<file path="src/rtl/frame_pkg.sv">
// Shared definitions for the frame_receiver / frame_sender pair: FSM encoding,
// EtherType and MAC constants, and a header byte lookup.
package frame_pkg;

   typedef enum logic [2:0] {
      ST_IDLE,
      ST_DST,
      ST_SRC,
      ST_TYPE,
      ST_PAYLOAD,
      ST_WAIT_STATUS,
      ST_DROP
   } rx_state_t;

   localparam logic [15:0] ETH_TYPE_IPV4 = 16'h0800;
   localparam logic [15:0] ETH_TYPE_ARP  = 16'h0806;
   localparam logic [15:0] ETH_TYPE_RARP = 16'h8035;
   localparam logic [15:0] ETH_TYPE_IPV6 = 16'h86DD;

   localparam logic [47:0] MAC_BROADCAST = '1;
   localparam logic [47:0] MAC_NETFPGA   = 48'h004E46324300;

   localparam int unsigned HDR_LEN = 14;

   // Byte idx (0..13) of the on-wire header dst|src|type, MSB first.
   function automatic logic [7:0] hdr_byte(input logic [47:0] dst,
                                           input logic [47:0] src,
                                           input logic [15:0] etype,
                                           input logic [3:0]  idx);
      logic [111:0] hdr;
      int unsigned  sel;
      hdr = {dst, src, etype};
      sel = (32'(idx) >= HDR_LEN) ? 32'd0 : (HDR_LEN - 32'd1 - 32'(idx));
      return hdr[sel*8 +: 8];
   endfunction

endpackage

</file>
<file path="src/rtl/delay_timer.sv">
// Launch-to-accept latency timer: armed by send_start, closed by frame_ok,
// disarmed with a timeout pulse when it reaches TIMEOUT.
module delay_timer #(
   parameter logic [15:0] TIMEOUT = 16'hFFFF
) (
   input  logic        tx_clk,
   input  logic        reset,
   input  logic        send_start,
   input  logic        frame_ok,
   output logic [15:0] delay_cycles,
   output logic        delay_valid,
   output logic        delay_timeout
);

   logic [15:0] timer_q, timer_d;
   logic        armed_q, armed_d;
   logic [15:0] delay_cycles_q, delay_cycles_d;
   logic        delay_valid_q, delay_valid_d;
   logic        delay_timeout_q, delay_timeout_d;
   logic [15:0] timer_inc;

   assign timer_inc = timer_q + 16'd1;

   always_comb begin
      timer_d         = timer_q;
      armed_d         = armed_q;
      delay_cycles_d  = delay_cycles_q;
      delay_valid_d   = 1'b0;
      delay_timeout_d = 1'b0;
      if (armed_q) begin
         if (frame_ok) begin
            delay_cycles_d = timer_inc;
            delay_valid_d  = 1'b1;
            armed_d        = 1'b0;
         end else begin
            timer_d = timer_inc;
            if (timer_inc == TIMEOUT) begin
               delay_timeout_d = 1'b1;
               armed_d         = 1'b0;
            end
         end
      end
      // A launch is applied after any closing measurement in the same cycle.
      if (send_start) begin
         timer_d = '0;
         armed_d = 1'b1;
      end
   end

   always_ff @(posedge tx_clk or posedge reset) begin
      if (reset) begin
         timer_q         <= '0;
         armed_q         <= 1'b0;
         delay_cycles_q  <= '0;
         delay_valid_q   <= 1'b0;
         delay_timeout_q <= 1'b0;
      end else begin
         timer_q         <= timer_d;
         armed_q         <= armed_d;
         delay_cycles_q  <= delay_cycles_d;
         delay_valid_q   <= delay_valid_d;
         delay_timeout_q <= delay_timeout_d;
      end
   end

   assign delay_cycles  = delay_cycles_q;
   assign delay_valid   = delay_valid_q;
   assign delay_timeout = delay_timeout_q;

endmodule

</file>
<file path="src/rtl/frame_receiver.sv">
// Ethernet frame filter/acceptor with launch-to-accept latency measurement.
// Define FRAME_RECEIVER_SRC_CHECK_EN to also check the source MAC.
module frame_receiver
   import frame_pkg::*;
#(
   parameter logic [47:0] EXP_DST_MAC  = MAC_BROADCAST,
   parameter logic [47:0] EXP_SRC_MAC  = MAC_NETFPGA,
   parameter logic [15:0] EXP_ETH_TYPE = ETH_TYPE_ARP,
   parameter int unsigned MIN_LEN      = 60,
   parameter logic [15:0] TIMEOUT      = 16'hFFFF
) (
   input  logic        tx_clk,
   input  logic        reset,
   input  logic [7:0]  mac_rx_data,
   input  logic        mac_rx_dvld,
   input  logic        mac_rx_goodframe,
   input  logic        mac_rx_badframe,
   input  logic        send_start,
   output logic        rx_frame_ok,
   output logic        rx_frame_err,
   output logic [15:0] delay_cycles,
   output logic        delay_valid,
   output logic        delay_timeout,
   output logic [15:0] frame_count,
   output logic [15:0] err_count
);

`ifdef FRAME_RECEIVER_SRC_CHECK_EN
   localparam bit SRC_CHECK = 1'b1;
`else
   localparam bit SRC_CHECK = 1'b0;
`endif

   rx_state_t   state_q, state_d;
   logic [13:0] byte_cnt_q, byte_cnt_d;
   logic        mismatch_q, mismatch_d;
   logic        trunc_q, trunc_d;
   logic        dvld_prev_q, dvld_prev_d;
   logic        rx_frame_ok_q, rx_frame_ok_d;
   logic        rx_frame_err_q, rx_frame_err_d;
   logic [15:0] frame_count_q, frame_count_d;
   logic [15:0] err_count_q, err_count_d;

   logic        dvld_rise, status, start_frame, is_src_byte, byte_bad;
   logic        len_ok, frame_good;
   logic [3:0]  hdr_idx;
   logic [13:0] byte_cnt_inc;

   assign dvld_rise   = mac_rx_dvld & ~dvld_prev_q;
   assign status      = mac_rx_goodframe | mac_rx_badframe;
   assign start_frame = dvld_rise & ((state_q == ST_IDLE) || (state_q == ST_WAIT_STATUS) ||
                                     (state_q == ST_DROP));
   assign hdr_idx     = start_frame ? 4'd0 : byte_cnt_q[3:0];
   assign is_src_byte = (hdr_idx >= 4'd6) && (hdr_idx <= 4'd11);
   assign byte_bad    = (mac_rx_data != hdr_byte(EXP_DST_MAC, EXP_SRC_MAC, EXP_ETH_TYPE, hdr_idx))
                        && (SRC_CHECK || !is_src_byte);
   assign byte_cnt_inc = (byte_cnt_q == '1) ? byte_cnt_q : byte_cnt_q + 14'd1;
   assign len_ok      = 32'(byte_cnt_q) >= MIN_LEN;
   assign frame_good  = mac_rx_goodframe & ~mac_rx_badframe & ~mismatch_q & len_ok;

   always_ff @(posedge tx_clk or posedge reset) begin
      if (reset) begin
         state_q        <= ST_IDLE;
         byte_cnt_q     <= '0;
         mismatch_q     <= 1'b0;
         trunc_q        <= 1'b0;
         // Held high so a frame already in flight at reset release is not seen as a start.
         dvld_prev_q    <= 1'b1;
         rx_frame_ok_q  <= 1'b0;
         rx_frame_err_q <= 1'b0;
         frame_count_q  <= '0;
         err_count_q    <= '0;
      end else begin
         state_q        <= state_d;
         byte_cnt_q     <= byte_cnt_d;
         mismatch_q     <= mismatch_d;
         trunc_q        <= trunc_d;
         dvld_prev_q    <= dvld_prev_d;
         rx_frame_ok_q  <= rx_frame_ok_d;
         rx_frame_err_q <= rx_frame_err_d;
         frame_count_q  <= frame_count_d;
         err_count_q    <= err_count_d;
      end
   end

   always_comb begin
      state_d     = state_q;
      byte_cnt_d  = byte_cnt_q;
      mismatch_d  = mismatch_q;
      trunc_d     = trunc_q;
      dvld_prev_d = mac_rx_dvld;
      if (start_frame) begin
         state_d    = ST_DST;
         byte_cnt_d = 14'd1;
         mismatch_d = byte_bad;
         trunc_d    = 1'b0;
      end else begin
         case (state_q)
            ST_DST, ST_SRC, ST_TYPE: begin
               if (mac_rx_dvld) begin
                  byte_cnt_d = byte_cnt_inc;
                  mismatch_d = mismatch_q | byte_bad;
                  if (state_q == ST_DST && byte_cnt_q == 14'd5)
                     state_d = ST_SRC;
                  else if (state_q == ST_SRC && byte_cnt_q == 14'd11)
                     state_d = ST_TYPE;
                  else if (state_q == ST_TYPE && byte_cnt_q == 14'd13)
                     state_d = ST_PAYLOAD;
               end else begin
                  trunc_d = 1'b1;
                  state_d = status ? ST_IDLE : ST_DROP;
               end
            end
            ST_PAYLOAD: begin
               if (mac_rx_dvld)
                  byte_cnt_d = byte_cnt_inc;
               else
                  state_d = status ? ST_IDLE : ST_WAIT_STATUS;
            end
            ST_WAIT_STATUS, ST_DROP: begin
               if (status)
                  state_d = ST_IDLE;
            end
            default: state_d = ST_IDLE;
         endcase
      end
   end

   // The status pulse may coincide with the first dvld-low cycle, so the verdict
   // is taken there as well as in WAIT_STATUS/DROP.
   always_comb begin
      rx_frame_ok_d  = 1'b0;
      rx_frame_err_d = 1'b0;
      case (state_q)
         ST_DST, ST_SRC, ST_TYPE: begin
            if (!mac_rx_dvld && status)
               rx_frame_err_d = 1'b1;
         end
         ST_PAYLOAD: begin
            if (!mac_rx_dvld && status) begin
               rx_frame_ok_d  = frame_good;
               rx_frame_err_d = ~frame_good;
            end
         end
         ST_WAIT_STATUS, ST_DROP: begin
            if (status) begin
               rx_frame_ok_d  = frame_good & ~trunc_q;
               rx_frame_err_d = ~(frame_good & ~trunc_q);
            end else if (dvld_rise) begin
               rx_frame_err_d = 1'b1;
            end
         end
         default: ;
      endcase
      frame_count_d = frame_count_q + {15'd0, rx_frame_ok_d};
      err_count_d   = err_count_q + {15'd0, rx_frame_err_d};
   end

   delay_timer #(
      .TIMEOUT(TIMEOUT)
   ) u_delay_timer (
      .tx_clk        (tx_clk),
      .reset         (reset),
      .send_start    (send_start),
      .frame_ok      (rx_frame_ok_q),
      .delay_cycles  (delay_cycles),
      .delay_valid   (delay_valid),
      .delay_timeout (delay_timeout)
   );

   assign rx_frame_ok  = rx_frame_ok_q;
   assign rx_frame_err = rx_frame_err_q;
   assign frame_count  = frame_count_q;
   assign err_count    = err_count_q;

endmodule

</file>
<file path="config.mk">
export PLATFORM = asap7
export DESIGN_NAME = frame_receiver
export DESIGN_NICKNAME = d
export VERILOG_FILES = /design/src/rtl/frame_pkg.sv /design/src/rtl/delay_timer.sv /design/src/rtl/frame_receiver.sv
export SDC_FILE = /design/constraint.sdc
export NUM_CORES = 1
export LEC_CHECK = 0
export ABC_AREA = 1
export BUFFER_PORTS_ARGS = -buffer_cell BUFx4_ASAP7_75t_R
export CORE_MARGIN = 2
export CORE_UTILIZATION = 45
export CORNER = WC
export CTS_CLUSTER_DIAMETER = 30
export DETAILED_ROUTE_END_ITERATION = 7
export PLACE_DENSITY = 0.66
export SETUP_SLACK_MARGIN = 40.0
export SLEW_MARGIN = 10
export SYNTH_ARGS = -nofsm -noshare
export SYNTH_HDL_FRONTEND = slang
export SYNTH_SLANG_ARGS = --single-unit
</file>
<file path="constraint.sdc">
# times in ps, capacitances in fF
create_clock -name tx_clk -period 920 [get_ports tx_clk]
set_clock_uncertainty 10 [all_clocks]
set_input_delay 184 -clock tx_clk [delete_from_list [all_inputs] [get_ports tx_clk]]
set_output_delay 184 -clock tx_clk [all_outputs]
set_load 5 [all_outputs]
</file>
==> metrics.yaml, run 1 <==
run_status:
  outcome: "finished clean"
critical_path:
  crit_arrival_ps: 669
  slowest_stage: "DFFASRHQNx1"
  path_common_cell: "NOR2x2"
  path_cells: "NOR2x2 > AND2x4 > INVx2 > NOR2x2 > NAND2x2 > NOR2x1 > AND2x2 > AOI21x1 > NOR2x2 > OR3x1 > OAI21x1"
  cpPeakStageDelay_ps: 154
  path_buf_inv: 1
  path_delay_family: "simple AND/OR/NAND/NOR gates"
  cp.required_ps: 970
  worst_setup_path_end_kind: "register"
  startpoint_type: "register"
  path_class: "register to register"
  path_max_fanout: 8
sta:
  slew_violations: 0
  period_minus_slack_ps: 619
  fmax_mhz: 1610
  fin_setup_tns_ps: 0
  setup_viol: 0
  rsz0062_at_grt: "false"
  fin_ws_ps: 301
  finalHoldViolations: 0
  tightest_slew_ps: 227
  max-slew-margin-rel_pct: 29.1
  holdWs_ps: 78.2
  finalCritPeriodShare_pct: 67.3
detailed_routing:
  wl_m3_microns: 733
  drt_pass1_iterations: 3
  avgViaCountPerCell: 6.25
  drtIter0Drc: 83
  wire_per_inst_microns: 1.74
  antenna_left: 0
  wl_m4_microns: 89
  drc: 0
  via_count: 5170
  wl_microns: 1440
  maxUsedRoutingLayer: "M5"
  drt-m2-wl_microns: 576
yosys:
  async_reset_ff_share_pct: 100
  synth_cell_type_count: 37
  synth_most_common_cell: "INVx1"
  ys_ff_latch: 89
  yosysSeqAreaShare_pct: 42.1
  ys_dominant_reg_cell: "DFFASRHQNx1"
  synth_top_area_share_pct: 42.1
  synth_commonest_cells: "106 x INVx1, 89 x DFFASRHQNx1, 56 x NOR2x1"
  synth_top_cell_by_area: "DFFASRHQNx1"
  syn_avg_cell_area_sq_um: 0.140
  synth_warnings: 1
  netlist_top_cells_area: "DFFASRHQNx1 42%, XOR2x2 9.4%, NOR2x1 6.1%"
  synthCells: 574
  netlist_area_sq_um: 80.1
clock_network:
  hold_buffers: 0
  cts_tree: "done"
  cts_setup_buffers: 0
  cts.sinks: 89
  cts_root_buf: "BUFx4"
  clock_latency_ps: 96
  cts_resized: 0
  cts.path.max_buffers: 2
  numCtsBuffers: 9
  cts.clk_slew.worst_paths_ps: 40
  cts-htree-levels: 3
place:
  portBuffers: 65
  post-place-ws_ps: 243
  gp_congestion: 0.544
  placed_cell_area_sq_um: 92.2
  dp_hpwl_microns: 1130
  dp.cells: 811
final_layout:
  finalNetCount: 740
  n_antenna_cell: 0
  finalInstanceArea_sq_um: 93.9
  synthToLayoutAreaGrowth_pct: 17.2
  layout-drive-gt1-share_pct: 27.2
  post-route-util_pct: 54.5
  final_cells: 827
  n_fill_cell: 960
job:
  drv_cap: 0
pwr:
  p_leak_nw: 1030
  vdd_drop_max_uv: 916
  total_power_mw: 0.311
  p_per_area_nw_per_um2: 3310
floorplan:
  die_h_microns: 17.3
  dieArea_sq_um: 301
  row_count: 48
  fp.dieW_microns: 17.3
  start_util_pct: 46.5
  core_area_sq_um: 172
  io_pins: 66
global_route:
  grt_pass1_wl_microns: 2380
  grt_pass1_vias: 4860
  grt_max_degree: 60
  globalRouteTotalUtil_pct: 5.93
  grt-ovfl-total: 0
hold_path:
  worstHoldPathType: "register to register"
## placed cells by master (no fill, tap or decap), drive strengths merged
cell         n
AND3        24
DFFASRHQN   89
XOR2        47
AND2        23
OR2          3
AOI21       19
OR4          3
INV        117
AND4        10
NAND3        6
AO22        10
AOI211       1
BUF         80
OA21        14
AO21        19
XNOR2        2
OAI21       25
OA211        2
NAND2       48
NOR3         6
OA22         2
AO31         1
NOR2        62
AND5         8
OAI22        8
TIEHI       89
AO32         2
OR3         11
## cell families (layout without fill, tap and decap cells)
logic type / after synthesis / in the layout / synth area share (%)
compound gates: 103 / 103 / 14.8
xor+xnor: 49 / 49 / 9.83
buf+inv: 128 / 197 / 8.06
flops: 89 / 89 / 42.1
other cells: 1 / 89 / 0.0546
simple gates: 204 / 204 / 25.1
## registers in the layout, summed over array words and instances (netlist names)
| register | count |
|---|---|
| u_delay_timer.timer_q | 16 |
| rx_frame_ok | 1 |
| err_count | 16 |
| byte_cnt_q | 14 |
| mismatch_q | 1 |
| dvld_prev_q | 1 |
| rx_frame_err | 1 |
| frame_count | 16 |
| trunc_q | 1 |
| u_delay_timer.armed_q | 1 |
| u_delay_timer.delay_cycles | 16 |
| state_q | 3 |
| u_delay_timer.delay_timeout | 1 |
| u_delay_timer.delay_valid | 1 |
## where the power goes
part | switching (mW) | leakage, nW | internal, mW | total (mW)
Sequential | 0.0164 | 188 | 0.0847 | 0.101
Clock | 0.0305 | 26.9 | 0.0214 | 0.0519
Combinational | 0.0943 | 815 | 0.0625 | 0.158
## path summary, 6_finish.rpt
check / slack (ps) / startpoint / endpoint / depth (start not counted)
min in group asynchronous: 125 / reset / frame_count[3] / 2
setup / recovery: 301 / byte_cnt_q[2] / byte_cnt_q[1] / 11
hold / removal: 78 / byte_cnt_q[12] / byte_cnt_q[12] / 1
max in group asynchronous: 552 / reset / err_count[1] / 3
setup reg to reg: 301 / byte_cnt_q[2] / byte_cnt_q[1] / 11
hold reg to reg: 78 / byte_cnt_q[12] / byte_cnt_q[12] / 1
## routing by layer
| layer | track usage [%] | vias up |
|---|---|---|
| M7 | 0 | - |
| M2 | 13.2 | 2882 |
| M4 | 1.60 | 54 |
| M1 | - | 2038 |
| M6 | 0 | 0 |
| M3 | 12.2 | 196 |
| M5 | 1.81 | 0 |
## cell type report
cell class                 count  area (sq um)  share of cell area (%)
tie                           89          3.89                    4.15
clock inverter                 3         0.292                   0.311
inverter                     114          5.16                    5.50
sequential                    89          33.7                    35.9
tap                           96          2.80                    2.98
multi-input combinational    356          39.9                    42.5
timing repair buffer          67          6.78                    7.22
clock buffer                  13          1.34                    1.43
## worst reg2reg max path, stage delays in order (launching register included)
cell and delay (ps):
DFFASRHQNx1 154, NOR2x2 61, AND2x4 44, INVx2 18, NOR2x2 26, NAND2x2 30
NOR2x1 23, AND2x2 45, AOI21x1 48, NOR2x2 53, OR3x1 59, OAI21x1 14
Note: power is estimated with default switching activity, not from simulation.
==> run 2: changes to the inputs <==
--- a/config.mk
+++ b/config.mk
@@ -5,14 +5,14 @@
 export SDC_FILE = /design/constraint.sdc
 export NUM_CORES = 1
 export LEC_CHECK = 0
-export ABC_AREA = 1
+export ABC_AREA = 0
 export BUFFER_PORTS_ARGS = -buffer_cell BUFx4_ASAP7_75t_R
 export CORE_MARGIN = 2
 export CORE_UTILIZATION = 45
 export CORNER = WC
 export CTS_CLUSTER_DIAMETER = 30
 export DETAILED_ROUTE_END_ITERATION = 7
-export PLACE_DENSITY = 0.66
+export PLACE_DENSITY = 0.68
 export SETUP_SLACK_MARGIN = 40.0
 export SLEW_MARGIN = 10
 export SYNTH_ARGS = -nofsm -noshare
==> constraint.sdc (replaced) <==
# times in ps, capacitances in fF
create_clock -name tx_clk -period 535 [get_ports tx_clk]
set_clock_uncertainty 10 [all_clocks]
set_input_delay 107 -clock tx_clk [delete_from_list [all_inputs] [get_ports tx_clk]]
set_output_delay 107 -clock tx_clk [all_outputs]
set_load 5 [all_outputs]
==> run 2 against run 1 <==
  * Clock power up 65%
  * Hold slack got worse by 60 ps
  * Count of clock-buffer cells in the layout fell by 1
  * Design area rose by 0.14%
  * Critical path type unchanged
  * Critical endpoint is now u_delay_timer.delay_timeout
==> metrics.yaml, run 2 <==
run_status:
  outcome: "finished clean"  # unchanged
place:
  dp_hpwl_microns: 1110  # was 1130 microns
  dp.cells: 790  # was 811
  gp_congestion: 0.555  # was 0.544
  placed_cell_area_sq_um: 90.1  # was 92.2 sq um
  post-place-ws_ps: 0.0563  # was 243 ps
  portBuffers: 65  # unchanged
yosys:
  ys_ff_latch: 89  # unchanged
  ys_dominant_reg_cell: "DFFASRHQNx1"  # unchanged
  synth_warnings: 1  # unchanged
  synthCells: 530  # was 574
  synth_cell_type_count: 39  # was 37
  netlist_area_sq_um: 75.9  # was 80.1 sq um
  syn_avg_cell_area_sq_um: 0.143  # was 0.140 sq um
  synth_top_area_share_pct: 44.5  # was 42.1%
  synth_commonest_cells: "89 x DFFASRHQNx1, 75 x INVx1, 37 x AND2x2"  # was 106 x INVx1, 89 x DFFASRHQNx1, 56 x NOR2x1
  yosysSeqAreaShare_pct: 44.5  # was 42.1%
  synth_most_common_cell: "DFFASRHQNx1"  # was INVx1
  async_reset_ff_share_pct: 100  # unchanged
  netlist_top_cells_area: "DFFASRHQNx1 44%, XNOR2x2 7.0%, INVx1 4.3%"  # was DFFASRHQNx1 42%, XOR2x2 9.4%, NOR2x1 6.1%
  synth_top_cell_by_area: "DFFASRHQNx1"  # unchanged
clock_network:
  cts_root_buf: "BUFx4"  # unchanged
  clock_latency_ps: 95  # was 96 ps
  cts_tree: "done"  # unchanged
  cts.clk_slew.worst_paths_ps: 38  # was 40 ps
  cts.sinks: 89  # unchanged
  cts.path.max_buffers: 2  # unchanged
  cts-htree-levels: 3  # unchanged
  numCtsBuffers: 9  # unchanged
detailed_routing:
  wl_microns: 1470  # was 1440 microns
  wl_m3_microns: 708  # was 733 microns
  wire_per_inst_microns: 1.79  # was 1.74 microns
  drc: 0  # unchanged
  antenna_left: 0  # unchanged
  via_count: 5403  # was 5170
  wl_m4_microns: 134  # was 89 microns
  drt_pass1_iterations: 4  # was 3
  drt-m2-wl_microns: 585  # was 576 microns
  avgViaCountPerCell: 6.56  # was 6.25
  drtIter0Drc: 181  # was 83
sta:
  setup_viol: 0  # unchanged
  slew_violations: 0  # unchanged
  fmax_mhz: 1950  # was 1610 MHz
  fin_ws_ps: 22.6  # was 301 ps
  finalHoldViolations: 0  # unchanged
  max-slew-margin-rel_pct: 34.2  # was 29.1%
  tightest_slew_ps: 211  # was 227 ps
  holdWs_ps: 18.1  # was 78.2 ps
  period_minus_slack_ps: 512  # was 619 ps
  fin_setup_tns_ps: 0  # unchanged
  finalCritPeriodShare_pct: 95.8  # was 67.3%
  rsz0062_at_grt: "true"  # was false
final_layout:
  finalNetCount: 741  # was 740
  layout-drive-gt1-share_pct: 38.9  # was 27.2%
  n_antenna_cell: 0  # unchanged
  final_cells: 824  # was 827
  synthToLayoutAreaGrowth_pct: 23.9  # was 17.2%
  n_fill_cell: 833  # was 960
  final_cell_mix: "89 x DFFASRHQNx1, 89 x TIEHIx1, 74 x BUFx4"  # was 105 x INVx1, 89 x DFFASRHQNx1, 89 x TIEHIx1
  finalInstanceArea_sq_um: 94.0  # was 93.9 sq um
  post-route-util_pct: 57.4  # was 54.5%
pwr:
  p_leak_nw: 1070  # was 1030 nW
  vdd_drop_max_uv: 2190  # was 916 uV
  total_power_mw: 0.555  # was 0.311 mW
  p_per_area_nw_per_um2: 5910  # was 3310 nW/um^2
floorplan:
  row_count: 47  # was 48
  core_area_sq_um: 164  # was 172 sq um
  die_h_microns: 17.0  # was 17.3 microns
  fp.dieW_microns: 17.0  # was 17.3 microns
  io_pins: 66  # unchanged
  start_util_pct: 46.3  # was 46.5%
  dieArea_sq_um: 288  # was 301 sq um
critical_path:
  path_max_fanout: 2  # was 8
  r2r-end: "u_delay_timer.delay_timeout"  # was byte_cnt_q[1]
  crit_arrival_ps: 566  # was 669 ps
  startpoint_type: "register"  # unchanged
  slowest_stage: "DFFASRHQNx1"  # unchanged
  ff2ff_setup_slack_ps: 23  # was 301 ps
  cp.required_ps: 589  # was 970 ps
  r2r-start: "u_delay_timer.timer_q[4]"  # was byte_cnt_q[2]
  worst_setup_path_end_kind: "register"  # unchanged
  path_cells: "OR5x2 > OR3x2 > OR4x2 > XNOR2x1 > OR5x1 > NOR2x1"  # was NOR2x2 > AND2x4 > INVx2 > NOR2x2 > NAND2x2 > NOR2x1 > AND2x2 > AOI21x1 > NOR2x2 > OR3x1 > OAI21x1
  path_class: "register to register"  # unchanged
  reg2reg_depth: 6  # was 11
  cpPeakStageDelay_ps: 97  # was 154 ps
  critPathLaunch: "u_delay_timer.timer_q[4]"  # was byte_cnt_q[2]
job:
  drv_cap: 0  # unchanged
global_route:
  grt_max_degree: 54  # was 60
  grt_pass1_wl_microns: 2360  # was 2380 microns
  grt-ovfl-total: 0  # unchanged
  grt_pass1_vias: 4965  # was 4860
  globalRouteTotalUtil_pct: 6.16  # was 5.93%
hold_path:
  hold_start: "mac_rx_dvld"  # was byte_cnt_q[12]
  holdPathEnd: "dvld_prev_q"  # was byte_cnt_q[12]
  min_path_cells: 1  # unchanged
  worstHoldPathType: "primary input to register"  # was register to register
## run 2: timing repair
| action | in CTS | in global routing |
|---|---|---|
| hold endpoints to repair | 0 | 0 |
| cloned | 1 | 0 |
| pin swaps | 7 | 30 |
| setup buffers | 9 | 10 |
| endpoints found under the setup margin | 34 | 34 |
| hold buffers | 0 | 0 |
| gates resized for setup | 13 | 10 |
## run 2: critical path, delay by kind of cell, from the launching register on
family / cells / cell delay, ps
and+or+nand+nor: 5 / 336
DFF: 1 / 97
xor gates and xnor gates: 1 / 39
## run 2: power by group
part	switching, mW	internal (mW)	leakage, nW	total [mW]
combinational	0.151	0.142	852	0.293
clock	0.0489	0.0365	25.2	0.0855
sequential	0.0212	0.155	193	0.176
## run 2: cell families (layout without fill, tap and decap cells)
logic type             after synthesis  in the layout  share of synthesized area, %
other                                1             89                        0.0576
flip-flops                          89             89                          44.5
buffers and inverters              108            219                          7.65
XOR/XNOR                            50             50                          10.6
AND/OR/NAND/NOR                    193            193                          23.9
AO/OA/AOI/OAI                       89             90                          13.4
## run 2: layout make-up
class                           count  area [sq um]  area share (%)
Sequential cell                    89          33.7            35.9
Clock buffer                       12          1.34            1.43
Timing Repair Buffer              130          11.9            12.7
Inverter                           75          3.34            3.55
Clock inverter                      2         0.175           0.186
Tap cell                           94          2.74            2.92
Tie cell                           89          3.89            4.14
Multi-Input combinational cell    333          36.9            39.2
## run 2: per-layer routing
layer | part of all wire (%) | GRT usage [%] | up-vias
M7 | 0 | 0 | -
M6 | 0 | 0 | 0
M5 | 3.0 | 1.77 | 2
M4 | 9.1 | 1.74 | 43
M3 | 48 | 12.1 | 304
M2 | 40 | 14.5 | 2980
M1 | - | - | 2074
## run 2: worst max path at each step
stage / to / slack, ps / cells past startpoint
2_1_floorplan: u_delay_timer.delay_timeout / -27 / 7
3_3_place_gp: err_count[10] / 2 / 8
3_5_place_dp: err_count[10] / 0.06 / 8
4_1_cts: frame_count[15] / 22 / 6
5_1_grt: frame_count[15] / 16 / 6
6_report: u_delay_timer.delay_timeout / 23 / 6
==> run 3: changes to the inputs <==
--- a/config.mk
+++ b/config.mk
@@ -8,11 +8,11 @@
 export ABC_AREA = 0
 export BUFFER_PORTS_ARGS = -buffer_cell BUFx4_ASAP7_75t_R
 export CORE_MARGIN = 2
-export CORE_UTILIZATION = 45
+export CORE_UTILIZATION = 54
 export CORNER = WC
 export CTS_CLUSTER_DIAMETER = 30
 export DETAILED_ROUTE_END_ITERATION = 7
-export PLACE_DENSITY = 0.68
+export PLACE_DENSITY = 0.79
 export SETUP_SLACK_MARGIN = 40.0
 export SLEW_MARGIN = 10
 export SYNTH_ARGS = -nofsm -noshare
==> run 3 against run 2 <==
  * Sequential cell count is the same
  * Largest power group unchanged
  * Die area shrank 13%
  * Core utilization up 12 points
  * Design area increased by 0.48%
  * Via count is 1.8% higher
  * Sequential power is essentially flat
  * Hold slack worse by 1.3 ps
==> metrics.yaml, run 3 (same netlist as run 2, synthesis figures left out) <==
floorplan:
  dieArea_sq_um: 251  # was 288 sq um
  fp.dieW_microns: 15.9  # was 17.0 microns
  start_util_pct: 55.5  # was 46.3%
  core_area_sq_um: 137  # was 164 sq um
  die_h_microns: 15.9  # was 17.0 microns
  row_count: 43  # was 47
  io_pins: 66  # unchanged
critical_path:
  ff2ff_setup_slack_ps: 23  # about the same
  crit_arrival_ps: 568  # was 566 ps
  path_class: "register to register"  # unchanged
  worst_setup_path_end_kind: "register"  # unchanged
  startpoint_type: "register"  # unchanged
  path_delay_family: "simple AND/OR/NAND/NOR gates"  # unchanged
  slowest_stage: "DFFASRHQNx1"  # unchanged
  path_cells: "BUFx3 > NAND2x2 > OR4x1 > AO221x1 > OR3x2 > OR5x1 > XNOR2x2"  # was OR5x2 > OR3x2 > OR4x2 > XNOR2x1 > OR5x1 > NOR2x1
  reg2reg_depth: 7  # was 6
  path_depth: 7  # was 6
  critPathLaunch: "state_q[0]"  # was u_delay_timer.timer_q[4]
  path_buf_inv: 1  # was 0
  cp.required_ps: 591  # was 589 ps
  path_max_fanout: 7  # was 2
  r2r-start: "state_q[0]"  # was u_delay_timer.timer_q[4]
  cpPeakStageDelay_ps: 104  # was 97 ps
  endpoint: "frame_count[15]"  # was u_delay_timer.delay_timeout
  r2r-end: "frame_count[15]"  # was u_delay_timer.delay_timeout
final_layout:
  final_cells: 824  # unchanged
  n_fill_cell: 670  # was 833
  multi_input_comb_area_sq_um: 36.9  # about the same
  synthToLayoutAreaGrowth_pct: 24.5  # was 23.9%
  n_antenna_cell: 0  # unchanged
  final_cell_mix: "89 x DFFASRHQNx1, 89 x TIEHIx1, 74 x INVx1, 74 x BUFx4, 56 x BUFx2"  # was 89 x DFFASRHQNx1, 89 x TIEHIx1, 74 x BUFx4
  seqCellArea_sq_um: 33.7  # unchanged
  layout-drive-gt1-share_pct: 39.6  # was 38.9%
  finalNetCount: 747  # was 741
  finalInstanceArea_sq_um: 94.5  # was 94.0 sq um
sta:
  finalHoldViolations: 0  # unchanged
  setup_viol: 0  # unchanged
  slew_violations: 0  # unchanged
  max-slew-margin-rel_pct: 35.8  # was 34.2%
  rsz0062_at_grt: "true"  # unchanged
  tightest_slew_ps: 206  # was 211 ps
  finalCritPeriodShare_pct: 95.8  # about the same
  period_minus_slack_ps: 512  # about the same
  fin_ws_ps: 22.5  # was 22.6 ps
  fmax_mhz: 1950  # about the same
  fin_setup_tns_ps: 0  # unchanged
detailed_routing:
  drtIter0Drc: 156  # was 181
  antenna_left: 0  # unchanged
  drc: 0  # unchanged
  via_count: 5501  # was 5403
  wl_microns: 1480  # was 1470 microns
  wire_per_inst_microns: 1.79  # about the same
  wl_m3_microns: 763  # was 708 microns
  wl_m4_microns: 153  # was 134 microns
  avgViaCountPerCell: 6.68  # was 6.56
  maxUsedRoutingLayer: "M5"
  drt-m2-wl_microns: 510  # was 585 microns
  drt_pass1_iterations: 3  # was 4
place:
  portBuffers: 65  # unchanged
  dp_hpwl_microns: 1110  # about the same
  gp_congestion: 0.573  # was 0.555
  placed_cell_area_sq_um: 89.9  # was 90.1 sq um
  dp.cells: 782  # was 790
  post-place-ws_ps: -0.00422  # was 0.0563 ps
global_route:
  grt_pass1_vias: 5034  # was 4965
  grt_pass1_wl_microns: 2350  # was 2360 microns
  grt_max_degree: 48  # was 54
  globalRouteTotalUtil_pct: 7.05  # was 6.16%
  grt-ovfl-total: 0  # unchanged
pwr:
  total_power_mw: 0.568  # was 0.555 mW
  vdd_drop_max_uv: 3490  # was 2190 uV
  p_leak_nw: 1080  # was 1070 nW
  p_per_area_nw_per_um2: 6010  # was 5910 nW/um^2
clock_network:
  numCtsBuffers: 9  # unchanged
  hold_buffers: 0  # unchanged
  cts_root_buf: "BUFx4"  # unchanged
  clock_latency_ps: 96  # was 95 ps
  cts.sinks: 89  # unchanged
  cts.clk_slew.worst_paths_ps: 41  # was 38 ps
  cts-htree-levels: 3  # unchanged
  cts.path.max_buffers: 2  # unchanged
  cts_tree: "done"  # unchanged
job:
  drv_cap: 0  # unchanged
hold_path:
  worstHoldPathType: "primary input to register"  # unchanged
run_status:
  outcome: "finished clean"  # unchanged
-- run 3: worst register-to-register path, stage delays in order (launching register included) --
cell and delay [ps]:
DFFASRHQNx1 104, BUFx3 43, NAND2x2 15, OR4x1 61, AO221x1 57, OR3x2 70
OR5x1 78, XNOR2x2 46
-- run 3: repair_timing --
item	CTS	global route
pin swaps	12	15
cloned	1	0
resized for setup	10	9
setup buffers	15	10
endpoints found under the setup margin	26	27
-- run 3: where the power goes --
part	internal, mW	total [mW]	leakage (nW)	switching [mW]
combinational	0.144	0.298	859	0.153
clock	0.0423	0.0942	30.3	0.0518
sequential	0.155	0.176	193	0.0209
-- run 3: metal layers --
| layer | track usage (%) | vias up |
|---|---|---|
| M7 | 0 | - |
| M6 | 0 | 0 |
| M5 | 2.12 | 0 |
| M4 | 2.09 | 50 |
| M3 | 14.7 | 352 |
| M2 | 15.4 | 3011 |
| M1 | - | 2088 |
-- run 3: how the worst min path moves through the flow --
stage,start,to,slack (ps),cells after the start
2_1_floorplan,mac_rx_dvld,dvld_prev_q,78,0
3_3_place_gp,u_delay_timer.delay_cycles[10],u_delay_timer.delay_cycles[10],92,2
3_5_place_dp,u_delay_timer.delay_cycles[10],u_delay_timer.delay_cycles[10],92,2
4_1_cts,send_start,u_delay_timer.timer_q[5],15,2
5_1_grt,send_start,u_delay_timer.timer_q[5],11,2
6_report,send_start,u_delay_timer.timer_q[5],17,2
-- run 3: final cells by class --
class                   instances  share of cell area (%)
clock inverters                 3                   0.293
repair buffers                136                    13.0
multi-input cells             333                    39.1
clock buffers                  13                    1.61
tie cells                      89                    4.12
flip-flops and latches         89                    35.7
inverters                      75                    3.52
well taps                      86                    2.65
-- run 3: stage by stage --
stage                     hold slack (ps)  utilization [%]
after floorplan                      78.1                -
after global placement               92.4             65.8
after detailed placement             92.2             65.8
after CTS                            15.0             68.3
after global routing                 10.8             69.1
final                                16.8             69.1
